<file path="src/rtl/adder_vector_driver.sv">
// Operand generator and result checker for a clocked adder.
// Drives a fixed-then-LFSR vector set, waits LATENCY edges, and compares {carry,sum}.
module adder_vector_driver #(
  parameter int unsigned WIDTH       = 32,
  parameter int unsigned LATENCY     = 1,
  parameter int unsigned NUM_VECTORS = 16,
  parameter logic [31:0] SEED        = 32'h1ACE_B00C
) (
  input  logic             clock,
  input  logic             reset_n,
  input  logic             start,
  output logic [WIDTH-1:0] a,
  output logic [WIDTH-1:0] b,
  output logic             cin,
  input  logic [WIDTH-1:0] sum,
  input  logic             carry,
  output logic             busy,
  output logic             done,
  output logic             pass,
  output logic [7:0]       err_count,
  output logic [7:0]       first_fail,
  output logic [7:0]       vec_count
);

  localparam int unsigned EXP_W    = WIDTH + 1;
  localparam logic [2:0]  LAT      = 3'(LATENCY);
  localparam logic [7:0]  LAST_IDX = 8'(NUM_VECTORS - 1);
  localparam logic [31:0] TAPS     = 32'h8020_0003;
  localparam logic [31:0] SEED_EFF = (SEED == 32'd0) ? 32'd1 : SEED;
  localparam logic [7:0]  NO_FAIL  = 8'hFF;

  localparam logic [1:0] IDLE  = 2'd0;
  localparam logic [1:0] DRIVE = 2'd1;
  localparam logic [1:0] DONE  = 2'd2;

  logic [1:0]       r_state;
  logic [1:0]       w_state_nxt;
  logic [WIDTH-1:0] r_a;
  logic [WIDTH-1:0] r_b;
  logic             r_cin;
  logic [EXP_W-1:0] r_exp;
  logic [31:0]      r_lfsr;
  logic [2:0]       r_wait;
  logic [7:0]       r_idx;
  logic             r_busy;
  logic             r_done;
  logic             r_pass;
  logic [7:0]       r_err;
  logic [7:0]       r_ff;
  logic [7:0]       r_vec;

  logic             w_first;
  logic             w_load;
  logic             w_cmp;
  logic             w_finish;
  logic [7:0]       w_idx_nxt;
  logic [31:0]      w_l1;
  logic [31:0]      w_l2;
  logic [WIDTH-1:0] w_va;
  logic [WIDTH-1:0] w_vb;
  logic             w_vcin;
  logic [EXP_W-1:0] w_exp_nxt;
  logic             w_mismatch;
  logic [7:0]       w_err_nxt;

  // One step of the right-shifting Galois LFSR.
  function automatic logic [31:0] lfsr_step(input logic [31:0] s);
    lfsr_step = s[0] ? ((s >> 1) ^ TAPS) : (s >> 1);
  endfunction

  always_ff @(posedge clock or negedge reset_n) begin
    if (!reset_n) r_state <= IDLE;
    else          r_state <= w_state_nxt;
  end

  // Next-state and sequencing strobes.
  always_comb begin
    w_state_nxt = r_state;
    w_first     = 1'b0;
    w_load      = 1'b0;
    w_cmp       = 1'b0;
    w_finish    = 1'b0;
    case (r_state)
      IDLE, DONE: begin
        if (start) begin
          w_first     = 1'b1;
          w_load      = 1'b1;
          w_state_nxt = DRIVE;
        end
      end
      DRIVE: begin
        if (r_wait == LAT) begin
          w_cmp = 1'b1;
          if (r_idx == LAST_IDX) begin
            w_finish    = 1'b1;
            w_state_nxt = DONE;
          end else begin
            w_load = 1'b1;
          end
        end
      end
      default: w_state_nxt = IDLE;
    endcase
  end

  assign w_idx_nxt = w_first ? 8'd0 : (r_idx + 8'd1);
  assign w_l1      = lfsr_step(r_lfsr);
  assign w_l2      = lfsr_step(w_l1);

  // Vector 0 exercises a full carry chain, vector 1 is a fixed small sum, the rest come from the LFSR.
  always_comb begin
    w_va   = '0;
    w_vb   = '0;
    w_vcin = 1'b0;
    case (w_idx_nxt)
      8'd0: begin
        w_va   = '1;
        w_vb   = '0;
        w_vcin = 1'b1;
      end
      8'd1: begin
        w_va   = WIDTH'(32'd500);
        w_vb   = WIDTH'(32'd600);
        w_vcin = 1'b0;
      end
      default: begin
        w_va   = WIDTH'(w_l1);
        w_vb   = WIDTH'(w_l2);
        w_vcin = w_l1[31] ^ w_l2[0];
      end
    endcase
  end

  assign w_exp_nxt  = EXP_W'(w_va) + EXP_W'(w_vb) + EXP_W'(w_vcin);
  assign w_mismatch = ({carry, sum} != r_exp);
  assign w_err_nxt  = (w_mismatch && (r_err != 8'hFF)) ? (r_err + 8'd1) : r_err;

  always_ff @(posedge clock or negedge reset_n) begin
    if (!reset_n) begin
      r_a    <= '0;
      r_b    <= '0;
      r_cin  <= 1'b0;
      r_exp  <= '0;
      r_lfsr <= SEED_EFF;
      r_wait <= 3'd0;
      r_idx  <= 8'd0;
      r_busy <= 1'b0;
      r_done <= 1'b0;
      r_pass <= 1'b0;
      r_err  <= 8'd0;
      r_ff   <= NO_FAIL;
      r_vec  <= 8'd0;
    end else begin
      if (w_load) begin
        r_a    <= w_va;
        r_b    <= w_vb;
        r_cin  <= w_vcin;
        r_exp  <= w_exp_nxt;
        r_idx  <= w_idx_nxt;
        r_wait <= 3'd0;
        if (w_first)
          r_lfsr <= SEED_EFF;
        else if (w_idx_nxt >= 8'd2)
          r_lfsr <= w_l2;
      end else if ((r_state == DRIVE) && !w_cmp) begin
        r_wait <= r_wait + 3'd1;
      end

      if (w_first) begin
        r_err  <= 8'd0;
        r_ff   <= NO_FAIL;
        r_vec  <= 8'd0;
        r_busy <= 1'b1;
        r_done <= 1'b0;
        r_pass <= 1'b0;
      end else if (w_cmp) begin
        r_vec <= r_vec + 8'd1;
        r_err <= w_err_nxt;
        if (w_mismatch && (r_ff == NO_FAIL))
          r_ff <= r_idx;
        if (w_finish) begin
          r_busy <= 1'b0;
          r_done <= 1'b1;
          r_pass <= (w_err_nxt == 8'd0);
        end
      end
    end
  end

  assign a          = r_a;
  assign b          = r_b;
  assign cin        = r_cin;
  assign busy       = r_busy;
  assign done       = r_done;
  assign pass       = r_pass;
  assign err_count  = r_err;
  assign first_fail = r_ff;
  assign vec_count  = r_vec;

endmodule

</file>
<file path="config.mk">
export PLATFORM = ihp-sg13g2
export DESIGN_NAME = adder_vector_driver
export DESIGN_NICKNAME = d
export VERILOG_FILES = /design/src/rtl/adder_vector_driver.sv
export SDC_FILE = /design/constraint.sdc
export NUM_CORES = 1
export LEC_CHECK = 0
export BUFFER_PORTS_ARGS = -buffer_cell sg13g2_buf_2
export CAP_MARGIN = 10
export CORE_UTILIZATION = 45
export DETAILED_ROUTE_END_ITERATION = 16
export PLACE_DENSITY_LB_ADDON = 0.15
export SLEW_MARGIN = 20
export SYNTH_ARGS = -nofsm -noshare
export SYNTH_HDL_FRONTEND = slang
export SYNTH_SLANG_ARGS = --single-unit
</file>
<file path="constraint.sdc">
create_clock -name clock -period 5.1 [get_ports clock]
set_input_delay 0.255 -clock clock [delete_from_list [all_inputs] [get_ports clock]]
set_output_delay 0.255 -clock clock [all_outputs]
set_load 0.02 [all_outputs]
</file>
# ---- After elaboration in Yosys (flattened, before gate mapping)
# Cells that the tools add are included.
dict set report word_totals {
  reg_bits 170
  in_bits 36
  word_cells 93
}
dict set report op_classes {
  add_sub_neg 6
  order_cmp 1
  n_eq_ne 11
  mux 41
  bitwise 3
  n_reduce_logical 17
}
# operator n
set op_table {}
lappend op_table {{$mux W32} 4}
lappend op_table {{$pmux W32 S2} 2}
lappend op_table {{$mux W8} 9}
lappend op_table {{$add A32 B32 Y33} 1}
lappend op_table {{$add A33 B1 Y33} 1}
lappend op_table {{$ne A33 B33 Y1} 1}
lappend op_table {{$add A8 B1 Y8 const B} 3}
lappend op_table {{$mux W1} 18}
lappend op_table {{$logic_not A8 Y1} 2}
lappend op_table {{$reduce_bool A2 Y1} 5}
lappend op_table {{$eq A8 B1 Y1 const B} 1}
lappend op_table {{$eq A8 B4 Y1 const B} 1}
lappend op_table {{$eq A8 B8 Y1 const B} 1}
lappend op_table {{$ge A8 B2 Y1 const B} 1}
lappend op_table {{$ne A8 B8 Y1 const B} 1}
lappend op_table {{$not A3 Y4} 2}
lappend op_table {{$mux W2} 3}
lappend op_table {{$mux W3} 2}
lappend op_table {{$ne A2 B2 Y1 const B} 3}
lappend op_table {{$reduce_and A2 Y1} 3}
lappend op_table {{$pmux W1 S2} 2}
lappend op_table {{$pmux W2 S2} 1}
lappend op_table {{$add A3 B1 Y3 const B} 1}
lappend op_table {{$eq A3 B1 Y1 const B} 1}
lappend op_table {{8 further kinds} 10}

# ---- Depth between registers and ports, before layout
# Gate-level depths: netlist (run 1).
dict set report depth {
  depth_word 8
  depth_mapped 18
  depth_no_buf 12
}

# ---- Least setup slack after synthesis (run 1)
# OpenSTA, ideal clock, no wires.
dict set report synth_timing {
  kind {reg-to-reg}
  startpoint {register r_idx[1]}
  endpoint {register r_exp[16]}
  arrival_ns 2.096
  required_time_ns 4.978
  slack_ns 2.882
  path_stages_with_launch 18
  synth_period_minus_slack_ns 2.218
  cell_sequence {dfrbpq_1 -> buf_8 -> and4_1 -> buf_8 -> and2_1 -> buf_8 -> o21ai_1 -> buf_4 -> mux2_1 -> a21oi_1 -> a221oi_1 -> buf_4 -> a221oi_1 -> a221oi_1 -> o21ai_1 -> a22oi_1 -> a21oi_2 -> mux2_1}
}
dict set report synth_via {
  elab_chain_cells 6
  word_cells_on_any_way 13
  cone_classes {add/sub: 3; eq/ne: 2; mux: 7; reduce/logical: 1}
}
# element line
set synth_lines {}
lappend synth_lines {{start: declaration} 44} ;# logic [7:0] r_idx;
lappend synth_lines {{start signal: assignment} 159} ;# r_idx <= w_idx_nxt;
lappend synth_lines {{$add A8 B1 Y8} 106} ;# assign w_idx_nxt = w_first ? 8'd0 : (r_idx + 8'd1);
lappend synth_lines {{$mux W8} 106}
lappend synth_lines {{$eq A8 B1 Y1 or $logic_not A8 Y1 (tied branches)} 115} ;# case (w_idx_nxt)
lappend synth_lines {{$pmux W32 S2} 115}
lappend synth_lines {{$add A32 B32 Y33} 134} ;# assign w_exp_nxt = EXP_W'(w_va) + EXP_W'(w_vb) + EXP_W'(w_vcin);
lappend synth_lines {{$add A33 B1 Y33} 134}
lappend synth_lines {{end signal: assignment} 158} ;# r_exp <= w_exp_nxt;
lappend synth_lines {{end: declaration} 41} ;# logic [EXP_W-1:0] r_exp;
# Several ways; a longest one is shown, not always the timed one.
# A chain may end at the register's enable or synchronous reset.

# ---- Worst setup path after layout (run 1)
dict set report layout_timing {
  startpoint {register r_idx[0]}
  endpoint {register r_exp[16]}
}
# Same word-level chain as after synthesis.

==> metrics list, run 1 <==
- The run finished, with violations left.
- Violated checks: fanout limit
- Sum of Metal4 wire segment lengths after detailed routing: between 2 and 2.5 mm
* Cell at the slowest stage of the critical path: sg13g2_a221oi_1
- In the synthesized netlist, the number of instances is 1,218.
- After synthesis the cells add up to between 15,000 and 20,000 um2.
- Counting the fill cells in the layout gives 2,297.
- The initial antenna violation count was 0.
* Minimum clock period after layout: 3.11 ns
* Worst Path Arrival: 3.36 ns
- Starting density of the core: 46.0%
- For this run, the leading register cell type out of synthesis is sg13g2_dfrbpq_1.
- Across the routed clock network, the largest skew measured is 0.00594 ns.
- Buffers inserted during clock tree synthesis total 49.
* Number of placement rows: 52
- In this run the mean area of a mapped cell was between 10 and 15 um2.
- The number of hold violations in the final report is 0.
- Clock latency at the later pin of the worst-skew pair: 0.37 ns
- Type of the most critical hold path: in2async
* Via count: just over 9,000
- When the netlist entered floorplanning its net count stood at 1,254.
- Final Slew Violations: 0
- Via count of the first global-routing pass: 9,419
* # setup viols final: 0
* Sum of overflow across all layers after global routing: 0
- On the worst path, the slowest cell contributes a delay of 0.50 ns.
- Share of Yosys cell area claimed by the top area cell type: approximately 46%
* Via/cell ratio: ~6.5
* Routed Antenna Nets: 0
* Die Footprint: 55,500 um2
* HPWL after detailed placement: about 35 mm
- Clock-pin slew was measured on the worst setup and hold paths at ~0.030 ns.
- During I/O placement, the number of pins put on the boundary was 128.
* Post-CTS setup buffers: 0
* Count of input and output buffers: 127
- The die is 236 um wide.
* Post-synth cell types: 34
- Routability-driven placement finished with a final weighted congestion of 0.502.
* Area used by multi-input combinational logic: 8330 um2
- Startpoint class of the critical path: flop
- The number of hold buffers added after CTS was 0.
- The final critical path takes up around three fifths of the cycle.
- For this block, the initial DRC count from the detailed router was 594.
* Fin Setup TNS: 0 ns
- Of the cells placed in the final design, the portion with a size suffix greater than 1 is 12.9%.
* Max-fanout violation count: 1
* Yosys top cell by area: sg13g2_dfrbpq_1
- Data on the critical path is required at its endpoint by 5.35 ns.
* Synthesis-to-layout area growth: 14.5%
- Number of antenna repair diodes: 0
* Number of nets in the final layout: 1,442
* Bufs on Longest Clock Path: 3
- Wire segments on Metal3 add up to 19.7 mm in the final route.
* Maximum net fanout on the critical path: 7
* Wirelength per Cell: 31.0 um
* Post-route Metal2 wirelength: 22.0 mm
- The clock net in this run drives a total of 170 sinks.
- In the routed design, unresolved DRC markers number 0.
- TritonCTS built the clock tree.
* Crit Path Category: reg2reg
- Clock tree synthesis selected as its root buffer the cell sg13g2_buf_8.
- Among all cell types in the netlist, the one instantiated most often is sg13g2_dfrbpq_1.
* Routed Wire Length: 43.9 mm
* Wire length of the first global-routing pass: between 60 and 70 mm
- Ranking of synthesized cells by area: sg13g2_dfrbpq_1 46%, sg13g2_o21ai_1 7.7%, sg13g2_nand2_1 5.0%
- Tapcells inserted: 0
- Counting flops and latches in the post-synthesis netlist gives 170.
* Max Fclk: 321 MHz
- Count of maximum capacitance violations: 0
- Placeable Area: 39,300 um2
* Top cells by count, synth: 170 x sg13g2_dfrbpq_1, 153 x sg13g2_o21ai_1, 126 x sg13g2_nand2_1, 100 x sg13g2_nor2_1, 90 x sg13g2_inv_1
- Gates resized during post-CTS repair numbered 0.
- GR Util All Layers: a little over a tenth
* Largest net degree at the start of global routing: 17
- The worst setup path is captured at a flop.
- Yosys warning count: 1
- Storage element area: 8330 um2
- Before antenna repair, the detailed router went through 5 iterations.
- Height of the die: about 240 um
* Series of cell instances along the critical path: and4_1 > and2_1 > o21ai_1 > buf_1 > nand3_1 > o21ai_1 > a221oi_1 > a221oi_1 > a221oi_1 > o21ai_1 > a22oi_1 > a21oi_2 > mux2_1
- Tightest Pin Transition: 0.691 ns
- In this run the tightest slew margin relative to its limit is 72.4%.
- Setup repair after global routing left no endpoint under its margin.
- Number of H-tree branching levels: 5
- Register area share after synthesis: a little under half
[layout by cell type, fill, tap and decap left out]
| cell type | synthesis | layout |
|---|---|---|
| sg13g2_nor2_1 | 100 | 100 |
| sg13g2_buf_8 | 5 | 33 |
| sg13g2_nand2_2 | 1 | 1 |
| sg13g2_inv_1 | 90 | 100 |
| sg13g2_a21oi_1 | 78 | 78 |
| sg13g2_nor4_2 | 1 | 1 |
| sg13g2_o21ai_1 | 153 | 153 |
| sg13g2_and4_1 | 2 | 2 |
| sg13g2_a21o_1 | 30 | 30 |
| sg13g2_nor3_2 | 1 | 1 |
| sg13g2_or4_1 | 4 | 4 |
| sg13g2_buf_2 | 13 | 127 |
| sg13g2_nor2b_1 | 8 | 8 |
| sg13g2_nor3_1 | 30 | 30 |
| sg13g2_nand4_1 | 14 | 14 |
| sg13g2_nor4_1 | 11 | 11 |
| sg13g2_a22oi_1 | 51 | 51 |
| sg13g2_mux2_1 | 12 | 12 |
| sg13g2_and3_1 | 7 | 7 |
| sg13g2_or2_1 | 9 | 9 |
| sg13g2_a221oi_1 | 19 | 19 |
| sg13g2_a21oi_2 | 2 | 2 |
| sg13g2_dfrbpq_1 | 170 | 170 |
| sg13g2_xor2_1 | 39 | 39 |
| sg13g2_nand3b_1 | 6 | 6 |
| sg13g2_nand3_1 | 55 | 55 |
| sg13g2_nand2_1 | 126 | 126 |
| sg13g2_nor2_2 | 2 | 2 |
| sg13g2_xnor2_1 | 50 | 50 |
| sg13g2_nand2b_1 | 18 | 18 |
| sg13g2_buf_16 | 0 | 16 |
| sg13g2_or3_1 | 1 | 1 |
| sg13g2_buf_1 | 87 | 122 |
| sg13g2_and2_1 | 16 | 16 |
[stage by stage]
step	std cells	cell area [um2]	setup slack (ns)	utilization (%)	hold slack, ns
after floorplan	1218	18100	2.88	-	0.263
after global placement	1355	19200	2.13	48.8	0.271
after detailed placement	1355	19200	2.08	48.8	0.275
after CTS	1414	20700	2.06	52.7	0.135
after global routing	1414	20700	1.76	52.7	0.136
final	1414	20700	1.99	52.7	0.142
[sequential cells by signal (all words and copies together) (netlist names), 2 cells and up]
signal	flops
first_fail	8
r_exp	33
r_state	2
b	32
r_lfsr	32
r_wait	3
vec_count	8
r_idx	8
err_count	8
a	32
[metal layers]
metal | global-route usage [%] | part of all wire [%] | vias to the layer above
Metal2 | 25.3 | 50 | 4250
Metal1 | - | - | 4651
Metal4 | 0.337 | 4.7 | 6
Metal5 | 0.0568 | 0.21 | -
Metal3 | 16.8 | 45 | 292
[worst paths after layout]
path,startpoint,end,slack [ns],cells past startpoint
worst max-delay path,r_idx[0]$_DFFE_PN0P_,r_exp[16]$_DFFE_PN0P_,1.99,13
worst min-delay path,reset_n,b[30]$_DFFE_PN0P_,0.14,1
worst max register to register,r_idx[0]$_DFFE_PN0P_,r_exp[16]$_DFFE_PN0P_,1.99,13
worst min register to register,b[29]$_DFFE_PN0P_,b[29]$_DFFE_PN0P_,0.28,2
max in group asynchronous,reset_n,a[17]$_DFFE_PN0P_,3.60,6
min in group clock,start,r_state[1]$_DFFE_PN0P_,0.16,3
[worst max-delay path: cells and delay by family (launching register included)]
kind            cells  cell delay [ns]
mux                 1             0.12
flops               1             0.25
buf+inv             1             0.17
compound gates      8             1.81
simple gates        3             0.63
[cell type report]
cell class              count  share of cell area, %
clock buffers              49                   7.25
clock inverters            10                  0.262
inverters                  90                   2.36
multi-input cells         846                   40.2
flip-flops and latches    170                   40.2
repair buffers            249                   9.82
[kinds of logic after synthesis]
logic type | synth area share (%)
compound gates | 18.4
xor+xnor | 7.13
flops | 46.0
simple gates | 19.2
buf+inv | 8.05
mux | 1.20
Power of run 1 is left out: the tool's default activity adds up to more than one toggle a clock period on the data nets, which glitch-free logic cannot reach.
==> run 2: changes to the inputs <==
- ABC_AREA: default -> 1
- clock period: 5.1 -> 3.19 ns (I/O delays scaled with it)
==> run 2 against run 1 <==
The run ends with fanout limit, setup timing unresolved. Largest cell class unchanged. First-iteration DRC count decreased by 41%. Critical path depth increased by 38. Worst hold slack improved by 0.13 ns. Design area decreased by 3.7%.
==> metrics list, run 2 <==
- The run finished, with violations left.
- The checks that failed: fanout limit, setup timing.
- Metal2 Track Usage GR: 20.4% (-5.0 points)
- Reg with most FFs: r_exp
* Worst Path Arrival: 3.45 ns (+0.09 ns)
* Via count: 7,867 (-14%)
* GRT Max-Usage Layer: Metal2
- The average footprint of a synthesized cell came to 15.0 um2 (+0.81%).
- In the layout the commonest cells are 167 x sg13g2_dfrbpq_1, 166 x sg13g2_inv_1, 151 x sg13g2_nor2_1.
- Final Slew Violations: 0 (unchanged)
- Die X-Extent: 225 um (-4.5%)
- Area of all placed cells without fillers: 20,000 um2 (-3.7%)
* Post-synth cell types: 33 (-2.9%)
- Most used standard cell by instance count after synthesis: sg13g2_dfrbpq_1
- Maximum net fanout on the critical path: 7 (unchanged)
* Number of nets in the final layout: 1,423 (-1.3%)
- In this run the worst hold path is classified as reg2reg.
- The final weighted congestion in routability-driven placement is 0.493 (-1.9%).
- The number of hold violations in the final report came to 0 (unchanged).
* Netlist area before placement: 16,200 um2 (-10%)
- The largest stage delay on the critical path came to 0.19 ns (-0.31 ns).
- Register area share after synthesis: 51.3% (+5.3 points)
* Routing usage on Metal4: 0.121% (-0.22 points)
- Most common cell on crit path: sg13g2_nand2_2
- Ranking of synthesized cells by area: sg13g2_dfrbpq_1 51%, sg13g2_nor2_1 6.8%, sg13g2_nand2_1 5.3%
- The total wire length came to 35.0 mm (-20%).
- In this run the worst setup path terminates at r_exp[30]$_DFFE_PN0P_.
- The area share of and/or/nand/nor cells after synthesis came to 21.7% (+2.5 points).
- The number of H-tree levels came to 5 (unchanged).
- The number of maximum-capacitance violations is 0 (unchanged).
* Via/cell ratio: 5.64 (-13%)
* Max FFs per register: 33 (unchanged)
- Post-route clock period utilization: 100% (+39 points)
- The number of nets still failing antenna checks after routing came to 0 (unchanged).
- The total half-perimeter wirelength after legalization and detailed placement is 27.5 mm (-21%).
* # setup viols final: 1 (+1)
- Max-Slew Margin vs Limit: 83.9% (+11 points)
- The number of standard-cell rows in the floorplan came to 49 (-5.8%).
- Sink count of the clock tree: 170 (unchanged)
- Starting density of the core: 46.2% (+0.19 points)
- The worst setup path is of the reg2reg kind.
* Bufs on Longest Clock Path: 3 (unchanged)
- The worst reg-to-reg setup slack came to -0.0004 ns (-1.99 ns).
* Max-fanout violation count: 1 (unchanged)
* Terminus of the critical flop-to-flop path: r_exp[30]$_DFFE_PN0P_
- The fraction of final layout cells sized beyond drive strength 1 is 20.4% (+7.5 points).
- Synthesis-to-layout area growth: 23.1%
- Antenna violations before repair: 0 (unchanged)
- Wire length of the first global-routing pass: 53.8 mm (-19%)
- The actual slew at the worst max-slew pin was 0.404 ns (-0.287 ns).
* First DRT Iteration DRCs: 352 (-41%)
* Max Fclk: 313 MHz (-2.5%)
* Count of buffer and inverter cells on the critical path: 5 (+4)
- Stages on the worst setup path: 51 (+38)
* Critical path capture point type: flop
- The sum of overflow across all layers after global routing was 0 (unchanged).
- The post-layout worst setup margin was -0.000445 ns (-1.99 ns).
- Cts bufs inserted: 49 (unchanged)
- Number of storage elements in the synthesis netlist: 170 (unchanged)
* RSZ-0062 raised after global routing: true
* Startpoint class of the critical path: flop
* Syn Inst Count: 1,083 (-11%)
- sg13g2_dfrbpq_1 takes more of the synthesized area than any other cell.
* Primary FF master, synth: sg13g2_dfrbpq_1
* Count of input and output buffers: 127 (unchanged)
* Initial DRT Pass Iterations: 4 (-1)
* Clock tree from TritonCTS: built
- Wirelength per Cell: 25.1 um (-19%)
- Height of the die: 225 um (-4.5%)
- Minimum clock period after layout: 3.19 ns (+0.0787 ns)
- Die Footprint: 50,600 um2 (-8.9%)
- The total I/O pin count came to 128 (unchanged).
- The root buffer cell chosen for the clock tree is sg13g2_buf_8.
* Cell at the slowest stage of the critical path: sg13g2_dfrbpq_2
- Synthesized Nets: 1,119 (-11%)
* GR Util All Layers: 9.13% (-1.3 points)
* Most frequent standard cell in the layout excluding fill and tap cells: sg13g2_dfrbpq_1
- Yosys warning count: 1 (unchanged)
- The area fraction in compound gates after synthesis came to 12.4% (-6.0 points).
- Worst-path clk slew: 0.03 ns (about the same)
- Clock latency at the later pin of the worst-skew pair: 0.38 ns (about the same)
- Placeable Area: 35,100 um2 (-11%)
- Worst Path Required: 3.44 ns (-1.91 ns)
- Worst setup startpoint: r_idx[1]$_DFFE_PN0P_
- Combinational family with the most area after synthesis: simple AND/OR/NAND/NOR gates
- The xor/xnor share of the synthesized area was 6.88% (-0.25 points).
- In the synthesized netlist, the cells that appear most often are 170 x sg13g2_dfrbpq_1, 157 x sg13g2_inv_1, 153 x sg13g2_nor2_1, 119 x sg13g2_nand2_1, 89 x sg13g2_o21ai_1.
* Clock skew: 0.00729 ns (+0.00136 ns)
* DRC Markers: 0 (unchanged)
* Largest net degree at the start of global routing: 17 (unchanged)
- The fraction of Metal3 tracks used by global routing is 16.4% (-0.43 points).
- Share of Yosys cell area claimed by the top area cell type: 51.3% (+5.3 points)
- Worst Reg2Reg Path Length in Cells: 51 (+38)
- Number of antenna repair diodes: 0 (unchanged)
- Via count of the first global-routing pass: 8,292 (-12%)
- The tap cell instance count was 0 (unchanged).
* Placed cell areas: 18,000 um2 (-6.0%)
* Largest delay contributor family on the critical path: simple AND/OR/NAND/NOR gates
* Pre-CTS worst setup slack: 0.00240 ns (-2.08 ns)
* Multiplexer fraction of the synthesized cell area: 0.335% (-0.87 points)
- The startpoint identified for the worst register-to-register timing path is r_idx[1]$_DFFE_PN0P_.
run 2: changes by cell type after synthesis, moves of 23 or more:
| cell | delta |
|---|---|
| sg13g2_buf_1 | -55 |
| sg13g2_a22oi_1 | -23 |
| sg13g2_nand2_2 | +59 |
| sg13g2_inv_1 | +67 |
| sg13g2_o21ai_1 | -64 |
| sg13g2_nor2_1 | +53 |
run 2: worst register-to-register path, delay by kind of cell, from the launching register on:
| family | cells | stage delay, ns |
|---|---|---|
| and+or+nand+nor | 46 | 2.43 |
| buffers and inverters | 5 | 0.46 |
| DFF | 1 | 0.19 |
run 2: layer usage:
metal | routed length, um | vias up
Metal4 | 625 | 0
Metal5 | 0 | -
Metal3 | 17400 | 95
Metal1 | - | 4215
Metal2 | 17000 | 3557
run 2: cell type report:
cell class | instances | area [um2]
Clock buffer | 49 | 1500
Clock inverter | 10 | 54.4
Fill cell | 2001 | 15100
Inverter | 159 | 875
Multi-Input combinational cell | 716 | 6770
Sequential cell | 170 | 8330
Timing Repair Buffer | 291 | 2450
run 2: worst min path at each step:
stage,start,end,depth (start not counted),slack (ns)
after global placement,r_lfsr[21]$_DFFE_PN0P_,r_lfsr[19]$_DFFE_PN1P_,1,0.26
after detailed placement,r_lfsr[21]$_DFFE_PN0P_,r_lfsr[19]$_DFFE_PN1P_,1,0.26
after floorplan,start,r_state[1]$_DFFE_PN0P_,1,0.24
final,r_lfsr[21]$_DFFE_PN0P_,r_lfsr[19]$_DFFE_PN1P_,1,0.27
after global routing,r_lfsr[21]$_DFFE_PN0P_,r_lfsr[19]$_DFFE_PN1P_,1,0.29
after CTS,reset_n,b[10]$_DFFE_PN0P_,1,0.02
run 2: logic make-up (layout without fill, tap and decap cells):
kind of cell / Yosys count / count (layout)
AO/OA/AOI/OAI: 212 / 212
XOR/XNOR: 77 / 77
buffers and inverters: 197 / 509
flip-flops: 170 / 170
multiplexers: 3 / 3
AND/OR/NAND/NOR: 424 / 424
run 2: what timing repair did:
action	4_1_cts	5_1_grt
endpoints found under the hold margin	1	3
setup endpoints to repair	1	11
hold buffers	1	1
gates cloned	0	0
pin swaps	2	20
gates resized for setup	1	25
setup buffers	1	36
run 2: stage by stage:
step                instances  setup TNS [ns]  util, %  hold slack [ns]
CTS                      1358               0     55.8           0.0193
global placement         1297               0     51.3            0.261
global route             1395           -2.06     56.9            0.291
finish                   1395       -0.000445     56.9            0.274
floorplan                1083               0        -            0.240
detailed placement       1297               0     51.3            0.263
Power of run 2 is left out for the same reason.
